[config.mk]
export PLATFORM = asap7
export DESIGN_NAME = cache_fill_ctrl
export DESIGN_NICKNAME = d
export VERILOG_FILES = /design/src/rtl/cache_fill_ctrl.sv
export SDC_FILE = /design/constraint.sdc
export NUM_CORES = 1
export LEC_CHECK = 0
export BUFFER_PORTS_ARGS = -buffer_cell BUFx2_ASAP7_75t_R
export CAP_MARGIN = 10
export CORE_AREA = 0.8 0.8 7.5 9.3
export CORNER = WC
export DETAILED_ROUTE_END_ITERATION = 10
export DIE_AREA = 0 0 8.3 10.1
export GPL_TIMING_DRIVEN = 0
export PLACE_DENSITY = 0.85
export SYNTH_ARGS = -nofsm -noshare
export SYNTH_HDL_FRONTEND = slang
export SYNTH_SLANG_ARGS = --single-unit
[constraint.sdc]
# times in ps, capacitances in fF
create_clock -name clk -period 760 [get_ports clk]
set_input_delay 76 -clock clk [delete_from_list [all_inputs] [get_ports clk]]
set_output_delay 76 -clock clk [all_outputs]
set_load 0.5 [all_outputs]
[src/rtl/cache_fill_ctrl.sv]
// Purpose: arbitrates I/D cache block misses onto one main memory and streams the block back into the missing cache.
// Latency: miss seen in IDLE at T -> reads issued T+1..T+WORDS -> DONE one cycle after the last word returns.
// Backpressure: none from memory; the pipeline is held through the combinational stall outputs until the fill is done.
module cache_fill_ctrl #(
  parameter int WORDS_PER_BLOCK = 8,
  parameter int ADDR_W          = 16
) (
  input  logic              clk,
  input  logic              rst_n,
  input  logic              dcache_miss,
  input  logic [ADDR_W-1:0] dcache_miss_addr,
  input  logic              icache_miss,
  input  logic [ADDR_W-1:0] icache_miss_addr,
  input  logic              mem_data_valid,
  input  logic [15:0]       mem_data_out,
  output logic              mem_en,
  output logic [ADDR_W-1:0] mem_addr,
  output logic              fill_wen,
  output logic [ADDR_W-1:0] fill_addr,
  output logic [15:0]       fill_data,
  output logic              fill_target,
  output logic              tag_wen,
  output logic              fill_done_i,
  output logic              fill_done_d,
  output logic              stall_inst_miss,
  output logic              stall_data_miss
);

  // Byte-offset bits inside a block, and a counter wide enough to hold WORDS_PER_BLOCK itself.
  localparam int OFF_W = $clog2(2 * WORDS_PER_BLOCK);
  localparam int CNT_W = $clog2(WORDS_PER_BLOCK) + 1;
  localparam logic [CNT_W-1:0] WORDS     = CNT_W'(WORDS_PER_BLOCK);
  localparam logic [CNT_W-1:0] LAST_WORD = CNT_W'(WORDS_PER_BLOCK - 1);
  localparam logic [ADDR_W-1:0] BLK_MASK = ~(ADDR_W'((1 << OFF_W) - 1));

  typedef enum logic [1:0] {
    IDLE,
    FILL,
    DONE
  } state_t;

  state_t            state, state_nxt;
  logic [CNT_W-1:0]  issue_cnt, issue_nxt;
  logic [CNT_W-1:0]  recv_cnt, recv_nxt;
  logic              target, target_nxt;
  logic [ADDR_W-1:0] base, base_nxt;

  // Word address inside the current block; the offset never carries into tag/index bits.
  function automatic logic [ADDR_W-1:0] word_addr(input logic [ADDR_W-1:0] blk,
                                                  input logic [CNT_W-1:0]  idx);
    return blk + ADDR_W'({idx[CNT_W-2:0], 1'b0});
  endfunction

  // State and fill bookkeeping registers; reset abandons any fill in progress.
  always_ff @(posedge clk or negedge rst_n) begin
    if (!rst_n) begin
      state     <= IDLE;
      issue_cnt <= '0;
      recv_cnt  <= '0;
      target    <= 1'b0;
      base      <= '0;
    end else begin
      state     <= state_nxt;
      issue_cnt <= issue_nxt;
      recv_cnt  <= recv_nxt;
      target    <= target_nxt;
      base      <= base_nxt;
    end
  end

  // Next-state and output decode: D wins arbitration, issue and receive run independently in FILL.
  always_comb begin
    state_nxt   = state;
    issue_nxt   = issue_cnt;
    recv_nxt    = recv_cnt;
    target_nxt  = target;
    base_nxt    = base;
    mem_en      = 1'b0;
    mem_addr    = '0;
    fill_wen    = 1'b0;
    fill_addr   = '0;
    fill_data   = '0;
    tag_wen     = 1'b0;
    fill_done_i = 1'b0;
    fill_done_d = 1'b0;

    case (state)
      IDLE: begin
        issue_nxt = '0;
        recv_nxt  = '0;
        if (dcache_miss) begin
          target_nxt = 1'b1;
          base_nxt   = dcache_miss_addr & BLK_MASK;
          state_nxt  = FILL;
        end else if (icache_miss) begin
          target_nxt = 1'b0;
          base_nxt   = icache_miss_addr & BLK_MASK;
          state_nxt  = FILL;
        end
      end

      FILL: begin
        if (issue_cnt < WORDS) begin
          mem_en    = 1'b1;
          mem_addr  = word_addr(base, issue_cnt);
          issue_nxt = issue_cnt + 1'b1;
        end
        // Only data for a read already issued in this fill is accepted, so returns
        // belonging to a fill killed by reset cannot be mistaken for word 0.
        if (mem_data_valid && (recv_cnt < issue_cnt)) begin
          fill_wen  = 1'b1;
          fill_addr = word_addr(base, recv_cnt);
          fill_data = mem_data_out;
          recv_nxt  = recv_cnt + 1'b1;
          if (recv_cnt == LAST_WORD) begin
            state_nxt = DONE;
          end
        end
      end

      DONE: begin
        tag_wen     = 1'b1;
        fill_done_d = target;
        fill_done_i = ~target;
        state_nxt   = IDLE;
      end

      default: begin
        state_nxt = IDLE;
      end
    endcase
  end

  assign fill_target     = target;
  assign stall_inst_miss = icache_miss & ~fill_done_i;
  assign stall_data_miss = dcache_miss & ~fill_done_d;

endmodule

**Yosys cells after proc, flatten, opt, wreduce, memory -nomap -nowiden**

Cells that the tools add are included.

- Add/subtract/negate cells: 4
- Order comparisons: 2
- Equal/unequal tests: 7
- Mux-type cells: 26
- Bitwise operators: 5
- Reductions and logical operators: 8

Operators with widths:

| cell | number |
|---|---|
| two-way mux 16 bit | 8 |
| adder 16 x 4 -> 16 bit | 2 |
| one-hot mux 4 bit (2 select lines) | 2 |
| two-way mux 1 bit | 9 |
| adder 4 x 1 -> 4 bit (second input constant) | 2 |
| two-way mux 2 bit | 4 |
| two-way mux 4 bit | 2 |
| != test 2 bit (second input constant) | 3 |
| AND reduction 2 bit | 3 |
| equality test 4 x 3 -> 1 bit (second input constant) | 1 |
| less-than comparator 4 bit | 1 |
| less-than comparator 4 bit (second input constant) | 1 |
| one-hot mux 2 bit (2 select lines) | 1 |
| nonzero test 2 bit | 2 |
| != test 3 bit (second input constant) | 1 |
| inverter 1 bit | 3 |
| AND reduction 3 bit | 1 |
| bitwise AND 1 bit | 2 |
| equality test 2 x 1 -> 1 bit (second input constant) | 1 |
| equality test 2 bit (second input constant) | 1 |
| zero test 2 bit | 1 |
| logical AND 1 bit | 1 |

- Register bits: 27
- Bits of input ports: 53
- Output and inout port bits: 56
- Logic and storage cells: 57

**Longest topological paths before layout**

Gate-level depths: netlist of the first run.

- Depth in word-level cells: 4
- Mapped depth: 9
- Depth with buffers taken out: 6

**Least setup slack after synthesis of the first run**

OpenSTA, ideal clock, no wires.

- Path type: register -> output
- Start: register issue_cnt[0]
- End: output fill_data[10]
- Arrival: 396.0 ps
- Data required time: 684.0 ps
- Slack: 288.0 ps
- Cell stages (with the launch flop): 9
- Buffers on the path: 2
- Cells stage by stage: DFFASRHQNx1 INVx3 OA211x2 OR3x1 BUFx6f NAND3x2 INVx5 BUFx12f AND2x4

- Word-level cells in the longest chain between the ends: 4

Ends and longest elaborated chain:

| element | line | source |
|---|---|---|
| start, declared | 43 | `logic [CNT_W-1:0] issue_cnt, issue_nxt;` |
| start signal, assigned | 64 | `issue_cnt <= issue_nxt;` |
| less-than comparator 4 bit | 110 | `if (mem_data_valid && (recv_cnt < issue_cnt)) begin` |
| logical AND 1 bit | 110 |  |
| two-way mux 16 bit | 110 |  |
| two-way mux 16 bit | 87 | `case (state)` |
| end, declared | 20 | `output logic [15:0] fill_data,` |

Every way passes these cells.

**Worst setup path in the final report of the first run**

Same ends and word-level chain as after synthesis.

==> results of run 1 <==
-- worst paths after layout --
| check | start | endpoint | slack [ps] | cells after the start |
|---|---|---|---|---|
| max | issue_cnt[0] | fill_data[10] | 150 | 9 |
| min | rst_n | base[12] | 18 | 1 |
| max reg2reg | issue_cnt[2] | recv_cnt[1] | 349 | 6 |
| min reg2reg | base[5] | base[5] | 93 | 1 |
| max in group asynchronous | rst_n | base[10] | 701 | 1 |
| min in group clk | icache_miss | base[6] | 47 | 3 |
-- power by group --
group / switching [mW] / total, mW / internal, mW
clock network: 0.00814 / 0.0123 / 0.00418
registers: 0.0177 / 0.0656 / 0.0479
logic: 0.0814 / 0.183 / 0.101
total: 0.107 / 0.261 / 0.153
-- cells by family (layout without fill, tap and decap cells) --
logic type / Yosys count / in the layout / synth area share, %
other cells: 2 / 25 / 0.321
buf+inv: 44 / 145 / 11.7
xor+xnor: 2 / 2 / 1.23
simple gates: 89 / 89 / 34.6
flops: 23 / 23 / 32.0
compound gates: 47 / 47 / 20.1
-- cell usage after synthesis --
cell type	n	area share [%]
AND2x2	4	1.3
AND2x4	19	10
AND3x1	6	1.9
AND4x1	2	0.75
AND4x2	2	0.86
AND5x1	2	0.86
AO21x1	5	1.6
AO221x1	3	1.6
AO22x1	1	0.48
AO31x2	1	0.86
AOI21x1	14	6.0
AOI22x1	1	0.54
BUFx12f	2	1.9
BUFx2	12	3.2
BUFx4f	1	0.43
BUFx6f	3	1.6
DFFASRHQNx1	23	32
INVx1	24	3.9
INVx3	1	0.27
INVx5	1	0.37
NAND2x1	16	5.1
NAND3x1	2	1.2
NAND3x2	1	1.1
NOR2x1	32	10
OA211x2	13	5.6
OA21x2	7	2.6
OAI21x1	2	0.86
OR3x1	2	0.64
OR4x2	1	0.43
TIEHIx1	1	0.16
TIELOx1	1	0.16
XNOR2x1	1	0.64
XNOR2x2	1	0.59
-- state kept, by name, summed over array words and instances (netlist names) --
register     flops
recv_cnt         4
base            12
issue_cnt        4
state            2
fill_target      1
-- metrics by stage --
stage / hold WS [ps] / cell area [um^2] / cells / worst slack (ps)
2_1_floorplan: 47.8 / 28.2 / 230 / 288
3_3_place_gp: 95.0 / 37.1 / 389 / 245
3_5_place_dp: 95.3 / 37.1 / 389 / 243
4_1_cts: 18.4 / 37.4 / 393 / 151
5_1_grt: 17.8 / 37.4 / 393 / 132
6_report: 18.2 / 37.4 / 393 / 150
-- placed cells by master (no fill, tap or decap) --
cell	instances
BUFx12f	2
AO31x2	1
OA21x2	7
BUFx6f	3
AND5x1	2
TIEHIx1	23
AND3x1	6
AO22x1	1
INVx1	24
AO21x1	5
XNOR2x2	1
AND2x2	4
TIELOx1	2
NAND3x1	2
AO221x1	3
AOI21x1	14
NOR2x1	32
AND4x1	2
XNOR2x1	1
OA211x2	13
BUFx4f	1
BUFx2	113
AND2x4	19
AND4x2	2
NAND2x1	16
OR3x1	2
NAND3x2	1
OAI21x1	2
OR4x2	1
INVx3	1
INVx5	1
DFFASRHQNx1	23
AOI22x1	1
-- area by class of cell --
type	instances	share of cell area, %
sequential	23	23.3
inverter	26	3.27
multi-input combinational	138	40.7
tap	62	4.83
buffer	18	5.22
clock buffer	4	0.780
tie	25	2.92
timing repair buffer	97	18.9
-- routing by layer --
layer | vias to the layer above | global-route usage [%] | share of wire [%] | wire [um]
M7 | - | 0 | 0 | 0
M4 | 77 | 2.26 | 9.5 | 56
M3 | 166 | 19.3 | 52 | 306
M5 | 0 | 4.92 | 10 | 59
M6 | 0 | 0 | 0 | 0
M2 | 1147 | 15.6 | 28 | 167
M1 | 891 | - | - | -
==> flow_metrics.env, run 1 <==
export IMPL_status="completed"
export IMPL_wl_um=588
export IMPL_layout_drive_gt1_share_pct=51.4
export IMPL_cts_repair_resized=0
export IMPL_numCtsBuffers=3
export IMPL_row_count=31
export IMPL_crit_required_ps=684
export IMPL_start_kind="register"
export IMPL_io_buffer_count=97
export IMPL_p_per_area_mw_per_mm2=6980
export IMPL_critical_path_endpoint_type="output pin"
export IMPL_regArea_um2=8.72
export IMPL_seq_area_frac_synth_pct=32.0
export IMPL_setup_viol=0
export IMPL_max_stage_delay_ps=136
export IMPL_cts_clk_slew_worst_paths_ps=57
export IMPL_finalNetCount=385
export IMPL_grt_max_degree=24
export IMPL_n_antenna_cell=0
export IMPL_fin_worst_skew_ps=7.28
export IMPL_syn_area_um2=27.2
export IMPL_root_buffer="BUFx2"
export IMPL_worst_path_buf_inv=5
export IMPL_synth_seq_cells=23
export IMPL_clock_sinks=23
export IMPL_hpwl_um=501
export IMPL_die_y_um=10.1
export IMPL_core_um2=55.6
export IMPL_synthCells=207
export IMPL_worst_slew_pin_transition_ps=157
export IMPL_grt_pass1_vias=2228
export IMPL_crit_chain="INVx3 > OA211x2 > OR3x1 > BUFx6f > NAND3x2 > INVx5 > BUFx12f > AND2x4 > BUFx2"
export IMPL_drc=0
export IMPL_ant_nets=0
export IMPL_clock_path_buffers=2
export IMPL_postCtsSetupBuffers=0
export IMPL_via_per_inst=5.80
export IMPL_clock_latency_ps=72
export IMPL_critical_path_top_delay_family="buffers and inverters"
export IMPL_setup_tns_final_ps=0
export IMPL_boundaryPins=109
export IMPL_syn2layout_area_growth_pct=37.4
export IMPL_groute_usage_overall_pct=8.65
export IMPL_finalCriticalPeriod_ps=610
export IMPL_start_util_pct=49.0
export IMPL_maxSlewHeadroom_pct=50.8
export IMPL_synth_area_per_cell_um2=0.132
export IMPL_rsz0062_at_grt="false"
export IMPL_dieArea_um2=83.8
export IMPL_grt_pass1_wl_um=933
export IMPL_drtIter0Drc=27
export IMPL_peakVddDrop_v=0.00158
export IMPL_multi_input_comb_area_um2=15.2
export IMPL_gp_congestion=0.520
export IMPL_hold_buffers=0
export IMPL_fmax_mhz=1640
export IMPL_drt_first_pass_iters=3
export IMPL_ys_warn_count=1
export IMPL_maxCapViolCount=0
export IMPL_vias=2281
export IMPL_fin_util_pct=67.3
export IMPL_fin_crit_sh_pct=80.3
export IMPL_fill_cells=322
export IMPL_h_tree_depth=1
export IMPL_die_x_um=8.30
export IMPL_cp_max_fo=10
export IMPL_crit_slowest_cell="DFFASRHQNx1"
export IMPL_p_total_uw=261
export IMPL_wl_per_cell_um=1.50
export IMPL_path_class="reg -> out"
export IMPL_hold_viol=0
export IMPL_crit_arrival_ps=534
export IMPL_cts_tree="built"
export IMPL_drv_slew=0
export IMPL_leakagePower_nw=439
export IMPL_synth_cell_types=33
export IMPL_min_path_type="in -> async"
export IMPL_overflow=0
Power figures use the tool's default switching activity.
==> run 2: changes to the inputs <==
Settings changed: CORE_AREA 0.8 0.8 7.5 9.3 to 0.8 0.8 8.1 10, DIE_AREA 0 0 8.3 10.1 to 0 0 8.9 10.8, PLACE_DENSITY 0.85 to 0.77.
Clock period 760 ps to 520 ps, I/O delays scaled along.
==> run 2 against run 1 <==
  * The run now ends with negative setup slack unresolved
  * Critical endpoint is now fill_addr[6]
  * Highest routed layer unchanged
  * Die area is 15% higher
  * Sequential power is 40% higher
  * Sequential share of layout area is 2.2 points lower
  * Hold slack worse by 8.4 ps
  * Critical path type unchanged
  * First-iteration DRC count is 37% lower
  * Largest power group unchanged
  * Final cell count is 6.1% higher
  * Total power is 71% higher
==> flow_metrics.env, run 2 (synthesis gave the netlist of run 1 again) <==
export IMPL_status="finished, violations left"
export IMPL_violations="negative setup slack"
export IMPL_final_common_cell="BUFx2"
export IMPL_clock_path_buffers=2
export IMPL_grt_pass1_wl_um=1060
export IMPL_route_m4_wl_um=69
export IMPL_hpwl_um=495
export IMPL_boundaryPins=109
export IMPL_row_count=34
export IMPL_fin_worst_skew_ps=8.79
export IMPL_dieArea_um2=96.1
export IMPL_final_area_um2=41.2
export IMPL_overflow=0
export IMPL_fin_util_pct=61.6
export IMPL_drv_slew=0
export IMPL_min_path_type="in -> async"
export IMPL_maxSlewHeadroom_pct=51.4
export IMPL_wl_m3_um=344
export IMPL_path_class="reg -> out"
export IMPL_peakVddDrop_v=0.00288
export IMPL_gp_congestion=0.496
export IMPL_hold_viol=0
export IMPL_start_kind="register"
export IMPL_cp_max_fo=5
export IMPL_groute_usage_overall_pct=8.71
export IMPL_syn2layout_area_growth_pct=51.5
export IMPL_maxCapViolCount=0
export IMPL_crit_arrival_ps=482
export IMPL_vias=2398
export IMPL_place_area_um2=37.3
export IMPL_rsz0062_at_grt="true"
export IMPL_grt_pass1_vias=2301
export IMPL_whs_ps=9.83
export IMPL_finalCriticalPeriod_ps=534
export IMPL_core_um2=66.9
export IMPL_n_antenna_cell=0
export IMPL_die_x_um=8.90
export IMPL_via_per_inst=5.75
export IMPL_clock_sinks=23
export IMPL_cts_clk_slew_worst_paths_ps=64
export IMPL_critical_path_endpoint_type="output pin"
export IMPL_numCtsBuffers=3
export IMPL_start_util_pct=40.7
export IMPL_crit_required_ps=468
export IMPL_p_total_uw=448
export IMPL_layout_drive_gt1_share_pct=54.7
export IMPL_setup_viol=31
export IMPL_cts_tree="built"
export IMPL_largest_reg_flops=12
export IMPL_leakagePower_nw=552
export IMPL_grt_max_degree=24
export IMPL_root_buffer="BUFx2"
export IMPL_drt_first_pass_iters=4
export IMPL_io_buffer_count=97
export IMPL_fmax_mhz=1870
export IMPL_fin_crit_sh_pct=103
export IMPL_regMostFlops="base"
export IMPL_worst_slack_ps=-13.8
export IMPL_worst_slew_pin_transition_ps=156
export IMPL_clock_latency_ps=74
export IMPL_finalNetCount=403
export IMPL_layout_common_cells="BUFx2, NOR2x1, DFFASRHQNx1, TIEHIx1"
export IMPL_ant_nets=0
export IMPL_wl_um=667
export IMPL_wl_per_cell_um=1.60
export IMPL_place_ws_ps=25.0
export IMPL_wl_m2_um=220
export IMPL_h_tree_depth=1
export IMPL_top_regs="base x12, issue_cnt x4, recv_cnt x4"
export IMPL_die_y_um=10.8
export IMPL_drtIter0Drc=17
export IMPL_drc=0
export IMPL_p_per_area_mw_per_mm2=10900
## run 2: cell types whose count changed in the layout (fill, tap and decap cells not counted), sizes merged
cell / previous run / this run
BUF: 119 / 137
## run 2: layout make-up
| type | count | area (um^2) |
|---|---|---|
| plain buffers | 15 | 1.74 |
| multi-input cells | 138 | 15.3 |
| flip-flops and latches | 23 | 8.72 |
| repair buffers | 118 | 10.7 |
| inverters | 26 | 1.25 |
| well taps | 68 | 1.98 |
| tie cells | 25 | 1.09 |
| fillers | 377 | 25.7 |
| clock buffers | 4 | 0.423 |
## run 2: final timing paths
| path | startpoint | to | slack [ps] | cells past startpoint |
|---|---|---|---|---|
| max reg2reg | recv_cnt[3] | recv_cnt[1] | 102 | 6 |
| max | recv_cnt[2] | fill_addr[6] | -14 | 8 |
| min | rst_n | issue_cnt[2] | 10 | 2 |
| min reg2reg | base[4] | base[4] | 94 | 1 |
| min in group clk | icache_miss | fill_target | 15 | 3 |
| max in group asynchronous | rst_n | base[14] | 463 | 2 |
## run 2: power by group
| part | total (mW) | internal, mW | switching (mW) |
|---|---|---|---|
| clock | 0.0237 | 0.0110 | 0.0127 |
| combinational | 0.332 | 0.196 | 0.135 |
| sequential | 0.0918 | 0.0699 | 0.0218 |
| total | 0.448 | 0.277 | 0.170 |
## run 2: critical path, cell delays in order, from the launching register on
cell         delay (ps)
DFFASRHQNx1         122
XNOR2x2              55
NAND2x1              16
OR3x1                58
NAND3x2              43
BUFx6f               39
BUFx12f              27
NOR2x1               14
BUFx3                31
## run 2: repair_timing
| item | in CTS | in global routing |
|---|---|---|
| hold buffers | 1 | 0 |
| gates resized for setup | 61 | 4 |
| setup buffers | 14 | 4 |
| hold endpoints to repair | 23 | 0 |
| endpoints found under the setup margin | 32 | 42 |
| pin swaps | 7 | 3 |
| cloned | 2 | 0 |
## run 2: metal layers
| metal | GRT usage, % | part of all wire [%] | vias up |
|---|---|---|---|
| M1 | - | - | 926 |
| M6 | 0 | 0 | 0 |
| M4 | 2.09 | 10 | 41 |
| M3 | 19.8 | 52 | 177 |
| M7 | 0 | 0 | - |
| M2 | 17.4 | 33 | 1254 |
| M5 | 2.72 | 4.8 | 0 |
## run 2: stage by stage
step                std cells  setup TNS [ps]
floorplan                 230               0
global placement          395               0
detailed placement        395               0
CTS                       416            -525
global route              417            -982
finish                    417            -350
==> run 3: changes to the inputs <==
Settings changed: CORE_AREA 0.8 0.8 8.1 10 to 0.8 0.8 7.7 9.6, DIE_AREA 0 0 8.9 10.8 to 0 0 8.5 10.4, PLACE_DENSITY 0.77 to 0.81, SETUP_SLACK_MARGIN set to 40.0.
Clock period 520 ps to 531 ps, I/O delays scaled along.
==> run 3 against run 2 <==
  * The flow still finishes with violations (negative setup slack)
  * Utilization rose by 8.5 points
  * Setup slack got worse by 1.4 ps
  * Total power barely moved
  * Clock power fell by 22%
  * Wire length fell by 2.4%
  * Final cell count fell by 0.24%
==> flow_metrics.env, run 3 (synthesis gave the netlist of run 1 again) <==
export IMPL_p_per_area_mw_per_mm2=10800
export IMPL_overflow=0
export IMPL_min_path_type="in -> async"
export IMPL_finalNetCount=406
export IMPL_vias=2382
export IMPL_maxCapViolCount=0
export IMPL_final_cells=416
export IMPL_final_common_cell="BUFx2"
export IMPL_root_buffer="BUFx2"
export IMPL_leakagePower_nw=560
export IMPL_top_regs="base x12, issue_cnt x4, recv_cnt x4"
export IMPL_regMostFlops="base"
export IMPL_cts_clk_slew_worst_paths_ps=66
export IMPL_fin_crit_sh_pct=103
export IMPL_clock_path_buffers=2
export IMPL_layout_common_cells="BUFx2, NOR2x1, BUFx6f, DFFASRHQNx1, TIEHIx1"
export IMPL_syn2layout_area_growth_pct=52.5
export IMPL_fin_worst_skew_ps=7.55
export IMPL_path_class="reg -> out"
export IMPL_h_tree_depth=1
export IMPL_boundaryPins=109
export IMPL_wl_per_cell_um=1.56
export IMPL_hpwl_um=501
export IMPL_grt_pass1_vias=2407
export IMPL_cp_max_fo=5
export IMPL_finalCriticalPeriod_ps=546
export IMPL_io_buffer_count=97
export IMPL_via_per_inst=5.73
export IMPL_drc=0
export IMPL_status="finished, violations left"
export IMPL_hold_viol=0
export IMPL_fmax_mhz=1830
export IMPL_peakVddDrop_v=0.00258
export IMPL_n_antenna_cell=0
export IMPL_start_kind="register"
export IMPL_p_total_uw=448
export IMPL_violations="negative setup slack"
export IMPL_largest_reg_flops=12
export IMPL_drt_first_pass_iters=3
export IMPL_critical_path_endpoint_type="output pin"
export IMPL_ant_nets=0
export IMPL_grt_pass1_wl_um=1040
export IMPL_start_util_pct=45.9
export IMPL_row_count=32
export IMPL_die_y_um=10.4
export IMPL_numCtsBuffers=3
export IMPL_cts_tree="built"
export IMPL_clock_sinks=23
export IMPL_dieArea_um2=88.4
export IMPL_crit_required_ps=478
export IMPL_groute_usage_overall_pct=9.18
export IMPL_die_x_um=8.50
export IMPL_worst_slew_pin_transition_ps=149
export IMPL_dp_cells=391
export IMPL_grt_max_degree=24
export IMPL_layout_drive_gt1_share_pct=55.4
export IMPL_maxSlewHeadroom_pct=53.3
export IMPL_rsz0062_at_grt="true"
export IMPL_setup_viol=31
export IMPL_crit_arrival_ps=493
export IMPL_core_um2=59.3
export IMPL_wl_um=651
export IMPL_clock_latency_ps=74
export IMPL_drv_slew=0
export IMPL_gp_congestion=0.511
export IMPL_worst_slack_ps=-15.2
export IMPL_drtIter0Drc=38
run 3: cell count changes in the layout (fill, tap and decap cells not counted):
cell / previous run / this run
NOR2x2: 1 / 2
BUFx3: 12 / 14
INVx4: 0 / 1
BUFx2: 96 / 94
BUFx6f: 22 / 25
BUFx10: 1 / 0
NOR2x1: 31 / 30
run 3: area by class of cell:
| cell class | count | area (um^2) |
|---|---|---|
| Clock buffer | 3 | 0.219 |
| Fill cell | 324 | 17.7 |
| Sequential cell | 23 | 8.72 |
| Clock inverter | 1 | 0.0875 |
| Tie cell | 25 | 1.09 |
| Inverter | 26 | 1.25 |
| Timing Repair Buffer | 118 | 10.7 |
| Tap cell | 64 | 1.87 |
| Buffer | 18 | 2.22 |
| Multi-Input combinational cell | 138 | 15.4 |
run 3: worst max-delay path: stages, from the launching register on:
cell,delay [ps]
DFFASRHQNx1,126
XNOR2x2,56
NAND2x1,16
OR3x1,48
BUFx6f,31
NAND3x2,29
BUFx6f,38
BUFx12f,28
NOR2x1,14
BUFx3,31
run 3: timing repair:
item	in CTS	in global routing
hold buffers	1	0
setup buffers	8	10
endpoints found under the setup margin	42	42
pin swaps	7	6
gates resized for setup	62	8
endpoints found under the hold margin	23	0
cloned	2	0
run 3: power breakdown:
group	switching [mW]	internal [mW]
registers	0.0223	0.0685
clock network	0.0131	0.00542
logic	0.135	0.203
run 3: path summary, 6_finish.rpt:
kind / startpoint / end / slack (ps) / cells after the start
worst min-delay path: rst_n / base[11] / 12 / 2
worst max register to register: issue_cnt[3] / recv_cnt[1] / 99 / 8
min in group clk: icache_miss / fill_target / 16 / 3
max in group asynchronous: rst_n / issue_cnt[2] / 478 / 2
worst min register to register: base[9] / base[9] / 93 / 1
worst max-delay path: recv_cnt[2] / fill_addr[14] / -15 / 9
run 3: stage by stage:
step	cell area [um^2]	setup WS [ps]	hold slack [ps]	TNS, ps	utilization (%)
6_report	41.5	-15.2	11.9	-356	70.1
5_1_grt	41.5	-32.5	13.2	-881	70.1
4_1_cts	40.5	-25.1	14.1	-625	68.4
3_5_place_dp	37.2	28.2	86.2	0	62.7
3_3_place_gp	37.2	33.9	85.3	0	62.7
2_1_floorplan	28.2	81.9	24.9	0	-
run 3: per-layer routing:
metal | GRT usage, % | up-vias | wire length, um
M1 | - | 933 | -
M2 | 17.7 | 1220 | 203
M3 | 20.1 | 167 | 339
M4 | 1.85 | 62 | 61
M5 | 4.81 | 0 | 47
M6 | 0 | 0 | 0
M7 | 0 | - | 0
